### config.mk
export PLATFORM = asap7
export DESIGN_NAME = ram_xfer_master
export DESIGN_NICKNAME = d
export VERILOG_FILES = /design/src/rtl/ram_xfer_master.sv
export SDC_FILE = /design/constraint.sdc
export NUM_CORES = 1
export LEC_CHECK = 0
export BUFFER_PORTS_ARGS = -buffer_cell BUFx2_ASAP7_75t_R
export CAP_MARGIN = 25
export CORE_ASPECT_RATIO = 1.2
export CORE_MARGIN = 0.75
export CORE_UTILIZATION = 25
export CORNER = WC
export DETAILED_ROUTE_END_ITERATION = 10
export PLACE_DENSITY = 0.49
export REMOVE_ABC_BUFFERS = 1
export SLEW_MARGIN = 5
export SYNTH_ARGS = -nofsm -noshare
export SYNTH_HDL_FRONTEND = slang
export SYNTH_SLANG_ARGS = --single-unit
### constraint.sdc
# times in ps, capacitances in fF
create_clock -name clk_i -period 2860 [get_ports clk_i]
set_input_delay 715 -clock clk_i [delete_from_list [all_inputs] [get_ports clk_i]]
set_output_delay 715 -clock clk_i [all_outputs]
set_load 10 [all_outputs]
### src/rtl/ram_xfer_master.sv
// Initiator for the RAM-side en/out/in/status handshake.
// It runs one transfer command at a time, clears the RAM status afterwards, and reports one result code.
module ram_xfer_master #(
  parameter int RAM_SIZE = 1024,
  parameter int TIMEOUT  = 1023,
  localparam int AW = $clog2(RAM_SIZE),
  localparam int TW = $clog2(TIMEOUT + 1)
) (
  input  logic          clk_i,
  input  logic          rst_i,
  input  logic          cmd_valid_i,
  output logic          cmd_ready_o,
  input  logic          cmd_write_i,
  input  logic [AW-1:0] cmd_start_addr_i,
  input  logic [AW-1:0] cmd_end_addr_i,
  input  logic [7:0]    host_out_data_i,
  input  logic          host_out_valid_i,
  output logic          host_out_ready_o,
  output logic [7:0]    host_in_data_o,
  output logic          host_in_valid_o,
  input  logic          host_in_ready_i,
  output logic          done_o,
  output logic [3:0]    result_o,
  output logic [AW:0]   count_o,
  output logic          en_o,
  output logic [AW-1:0] start_addr_o,
  output logic [AW-1:0] end_addr_o,
  output logic [7:0]    out_data_o,
  output logic          out_valid_o,
  input  logic          out_ready_i,
  input  logic [7:0]    in_data_i,
  input  logic          in_valid_i,
  output logic          in_ready_o,
  output logic          clear_status_o,
  input  logic [3:0]    status_i
);

  // state   | meaning
  // S_IDLE  | ready for a command
  // S_WRITE | streaming host bytes to the RAM side
  // S_WAIT  | write data complete, waiting for a RAM status
  // S_READ  | streaming RAM bytes to the host
  // S_CLEAR | en_o low, clearing the RAM status before reporting
  typedef enum logic [2:0] {S_IDLE, S_WRITE, S_WAIT, S_READ, S_CLEAR} state_t;

  localparam logic [AW:0]   CNT_ONE = (AW+1)'(1);
  localparam logic [TW-1:0] TMR_ONE = TW'(1);
  localparam logic [TW-1:0] TMO     = TW'(TIMEOUT);

  state_t        state_q, state_d;
  logic [AW-1:0] start_q, start_d, end_q, end_d;
  logic [AW:0]   len_q, len_d, cnt_q, cnt_d, cnt_out_q, cnt_out_d;
  logic [TW-1:0] timer_q, timer_d;
  logic [3:0]    res_q, res_d, res_out_q, res_out_d;
  logic          low_q, low_d, done_q, done_d;
  logic          cnt_lt, xfer, timeout;

  function automatic logic [3:0] status_code(input logic [3:0] st, input logic [AW:0] cnt,
                                             input logic [AW:0] len);
    if (st == 4'hF) return (cnt == len) ? 4'hF : 4'hC;
    return st;
  endfunction

  always_comb begin
    state_d          = state_q;
    start_d          = start_q;
    end_d            = end_q;
    len_d            = len_q;
    cnt_d            = cnt_q;
    cnt_out_d        = cnt_out_q;
    timer_d          = timer_q;
    res_d            = res_q;
    res_out_d        = res_out_q;
    low_d            = 1'b0;
    done_d           = 1'b0;
    cmd_ready_o      = 1'b0;
    en_o             = 1'b0;
    out_valid_o      = 1'b0;
    host_out_ready_o = 1'b0;
    in_ready_o       = 1'b0;
    host_in_valid_o  = 1'b0;
    clear_status_o   = 1'b0;
    xfer             = 1'b0;
    cnt_lt           = (cnt_q < len_q);

    case (state_q)
      S_WRITE: begin
        en_o = 1'b1;
        if (cnt_lt) begin
          out_valid_o      = host_out_valid_i;
          host_out_ready_o = out_ready_i;
        end
        xfer = out_valid_o & out_ready_i;
      end
      S_WAIT: en_o = 1'b1;
      S_READ: begin
        en_o = 1'b1;
        if (cnt_lt) begin
          in_ready_o      = host_in_ready_i;
          host_in_valid_o = in_valid_i;
        end
        xfer = in_valid_i & in_ready_o;
      end
      S_CLEAR: clear_status_o = 1'b1;
      default: cmd_ready_o = 1'b1;
    endcase

    if (en_o) begin
      if (xfer) begin
        cnt_d   = cnt_q + CNT_ONE;
        timer_d = '0;
      end else begin
        timer_d = timer_q + TMR_ONE;
      end
    end
    timeout = en_o & ~xfer & (timer_q == TMO);

    case (state_q)
      S_IDLE: begin
        if (cmd_valid_i) begin
          start_d = cmd_start_addr_i;
          end_d   = cmd_end_addr_i;
          cnt_d   = '0;
          timer_d = '0;
          if (cmd_end_addr_i < cmd_start_addr_i) begin
            res_out_d = 4'h8;
            cnt_out_d = '0;
            done_d    = 1'b1;
          end else begin
            len_d   = {1'b0, cmd_end_addr_i} - {1'b0, cmd_start_addr_i} + CNT_ONE;
            state_d = cmd_write_i ? S_WRITE : S_READ;
          end
        end
      end
      S_WRITE: begin
        if (timeout) begin
          res_d   = 4'hE;
          state_d = S_CLEAR;
        end else if (!cnt_lt) begin
          state_d = S_WAIT;
        end
      end
      S_WAIT: begin
        if (status_i != 4'h0) begin
          res_d   = status_code(status_i, cnt_q, len_q);
          state_d = S_CLEAR;
        end else if (timeout) begin
          res_d   = 4'hE;
          state_d = S_CLEAR;
        end
      end
      S_READ: begin
        // A byte accepted in the same cycle as the status counts toward the result.
        if (status_i != 4'h0) begin
          res_d   = status_code(status_i, cnt_d, len_q);
          state_d = S_CLEAR;
        end else if (timeout) begin
          res_d   = 4'hE;
          state_d = S_CLEAR;
        end
      end
      S_CLEAR: begin
        low_d = 1'b1;
        if (low_q && status_i == 4'h0) begin
          state_d   = S_IDLE;
          done_d    = 1'b1;
          res_out_d = res_q;
          cnt_out_d = cnt_q;
        end
      end
      default: state_d = S_IDLE;
    endcase
  end

  always_ff @(posedge clk_i) begin
    if (rst_i) begin
      state_q   <= S_IDLE;
      start_q   <= '0;
      end_q     <= '0;
      len_q     <= '0;
      cnt_q     <= '0;
      cnt_out_q <= '0;
      timer_q   <= '0;
      res_q     <= '0;
      res_out_q <= '0;
      low_q     <= 1'b0;
      done_q    <= 1'b0;
    end else begin
      state_q   <= state_d;
      start_q   <= start_d;
      end_q     <= end_d;
      len_q     <= len_d;
      cnt_q     <= cnt_d;
      cnt_out_q <= cnt_out_d;
      timer_q   <= timer_d;
      res_q     <= res_d;
      res_out_q <= res_out_d;
      low_q     <= low_d;
      done_q    <= done_d;
    end
  end

  assign done_o         = done_q;
  assign result_o       = res_out_q;
  assign count_o        = cnt_out_q;
  assign start_addr_o   = start_q;
  assign end_addr_o     = end_q;
  assign out_data_o     = host_out_data_i;
  assign host_in_data_o = in_data_i;

endmodule

==> impl_metrics.env <==
export IMPL_nets=667
export IMPL_layout_commonest_cell="INVx1"
export IMPL_post_route_period_util=0.544
export IMPL_post_cts_resized=0
export IMPL_power_density_mw_per_mm2=1470
export IMPL_worst_path_max_fanout=2
export IMPL_ys_flop_type="DFFHQNx1"
export IMPL_worstSetupPathType="primary input to output port"
export IMPL_synthDominantCellAreaShare=0.308
export IMPL_relSlewSlack=0.245
export IMPL_endpoint_kind="output port"
export IMPL_post_cts_repair_setup_buffers=0
export IMPL_min_period_ps=1555
export IMPL_num_io_pins=107
export IMPL_clock_path_buffers=2
export IMPL_wl_per_cell_um=2.20
export IMPL_grt_first_pass_wirelength_um=2510
export IMPL_vias=5030
export IMPL_p_seq_frac=0.327
export IMPL_required_ps=2145
export IMPL_pwr_share_comb=0.531
export IMPL_syn_instance_count=610
export IMPL_max_cap_viol_count=0
export IMPL_ant_nets=0
export IMPL_syn_to_final_growth_pct=6.63
export IMPL_htree_levels=3
export IMPL_drcViolationCount=0
export IMPL_synth_seq_cells=76
export IMPL_synthTopCellsByArea="DFFHQNx1 (31%), BUFx2 (8.4%), OA211x2 (5.8%)"
export IMPL_gp_congestion=0.527
export IMPL_fin_hold_ws_ps=86.2
export IMPL_path_clk_slew_ps=39
export IMPL_hp_class="flop to flop"
export IMPL_slew_viol_final=0
export IMPL_cts_buffers=9
export IMPL_wl_um=1660
export IMPL_fill_cells=1351
export IMPL_avgSynthCellArea_um2=0.118
export IMPL_clock_fmax_mhz=643
export IMPL_grt_start_max_net_pins=29
export IMPL_die_area_um2=341
export IMPL_synth_area_um2=71.9
export IMPL_dp_final_hpwl_um=1250
export IMPL_viasPerCell=6.69
export IMPL_dr_pass1_iters=3
export IMPL_ir_drop_v=0.000380
export IMPL_rows=68
export IMPL_fp_dieW_um=17.0
export IMPL_die_height_um=20.1
export IMPL_start_util=0.253
export IMPL_yosysWarnings=1
export IMPL_cts_tree="done"
export IMPL_core_area_um2=284
export IMPL_async_flop_share=0
export IMPL_hold_buffers=0
export IMPL_drive_gt1_frac=0.365
export IMPL_worstMarginPinSlew_ps=242
export IMPL_grt_pass1_vias=4713
export IMPL_cts_sinks=76
export IMPL_status="complete, no violations"
export IMPL_rsz0062_at_grt="no"
export IMPL_setup_viol=0
export IMPL_most_common_layout_cells="INVx1 (94), BUFx2 (77), DFFHQNx1 (76)"
export IMPL_gr_total_overflow=0
export IMPL_track_usage=0.0590
export IMPL_power_leakage_nw=882
export IMPL_drt_iter0_markers=99
export IMPL_worst_clock_skew_ps=8.42
export IMPL_cp_start_kind="primary input"
export IMPL_n_antenna_cell=0
export IMPL_clockPowerShare=0.142
export IMPL_cts_root_buf="BUFx4"
export IMPL_power_switching_mw=0.0489
export IMPL_clk_latency_ps=97
export IMPL_yosysTopAreaCell="DFFHQNx1"
export IMPL_io_buffers=74
export IMPL_p_sw_frac=0.433
export IMPL_synth_seq_area_share=0.308
export IMPL_tns_ps=0
export IMPL_internal_power_mw=0.0631
export IMPL_crit_arrival_ps=840
export IMPL_hold_violations=0
export IMPL_ys_types=42
-- cells by family after synthesis --
kind of cell | share of synthesized area
AO/OA/AOI/OAI | 0.245
adder cells (fa/ha/maj) | 0.0300
flip-flops | 0.308
AND/OR/NAND/NOR | 0.200
XOR/XNOR | 0.0692
buffers and inverters | 0.147
-- critical path, cell delays in order --
cell and delay, ps:
BUFx2 22, AND4x1 42, BUFx2 60
-- Yosys cell counts (16+ instances only) --
master	number
AND3x1	36
AO21x1	46
DFFHQNx1	76
OA21x2	17
BUFx2	83
OA211x2	36
AND2x2	20
AO32x1	16
NAND2x1	36
INVx1	95
XNOR2x2	25
-- area by class of cell --
| class | count | area (um2) | area share |
|---|---|---|---|
| Clock buffer | 11 | 1.20 | 0.0156 |
| Clock inverter | 5 | 0.423 | 0.00552 |
| Inverter | 96 | 4.23 | 0.0552 |
| Multi-Input combinational cell | 352 | 39.1 | 0.510 |
| Sequential cell | 76 | 22.2 | 0.289 |
| Tap cell | 136 | 3.97 | 0.0518 |
| Timing Repair Buffer | 76 | 5.54 | 0.0723 |
-- power by group through the flow --
| stage | combinational (mW) | clock, mW | sequential (mW) |
|---|---|---|---|
| finish | 0.0600 | 0.0160 | 0.0369 |
| detailed placement | 0.0602 | 0 | 0.0380 |
| floorplan | 0.0498 | 0 | 0.0373 |
| global placement | 0.0602 | 0 | 0.0380 |
| global route | 0.0627 | 0.0171 | 0.0372 |
| CTS | 0.0604 | 0.0164 | 0.0369 |
-- final timing paths --
kind,start,endpoint,slack [ps],depth (start not counted)
setup / recovery,in_valid_i,host_in_valid_o,1305,3
hold reg to reg,result_o[3]$_SDFFE_PP0P_,result_o[3]$_SDFFE_PP0P_,86,1
hold / removal,result_o[3]$_SDFFE_PP0P_,result_o[3]$_SDFFE_PP0P_,86,1
setup reg to reg,state_q[2]$_SDFFE_PP0P_,timer_q[6]$_SDFF_PP0_,2160,6
-- metrics by stage --
stage	utilization	worst slack [ps]	power (mW)	instance area, um2	cells
finish	0.270	1305	0.113	76.6	752
detailed placement	0.265	1305	0.0982	75.0	736
global route	0.270	1303	0.117	76.6	752
floorplan	-	1325	0.0871	65.5	524
global placement	0.265	1306	0.0982	75.0	736
CTS	0.270	1305	0.114	76.6	752
-- layer usage --
layer	global-route usage	wire, um	up-vias
M2	0.134	692	2765
M1	-	-	2001
M6	0.00323	10	0
M3	0.116	794	188
M7	0	0	-
M5	0.0157	57	14
M4	0.0211	100	62
-- registers in the layout, summed over array words and instances (netlist names) --
name / cells
cnt_q: 11
count_o: 11
done_o: 1
end_addr_o: 10
len_q: 11
low_q: 1
res_q: 4
result_o: 4
start_addr_o: 10
state_q: 3
timer_q: 10
Note: power is estimated with default switching activity, not from simulation.
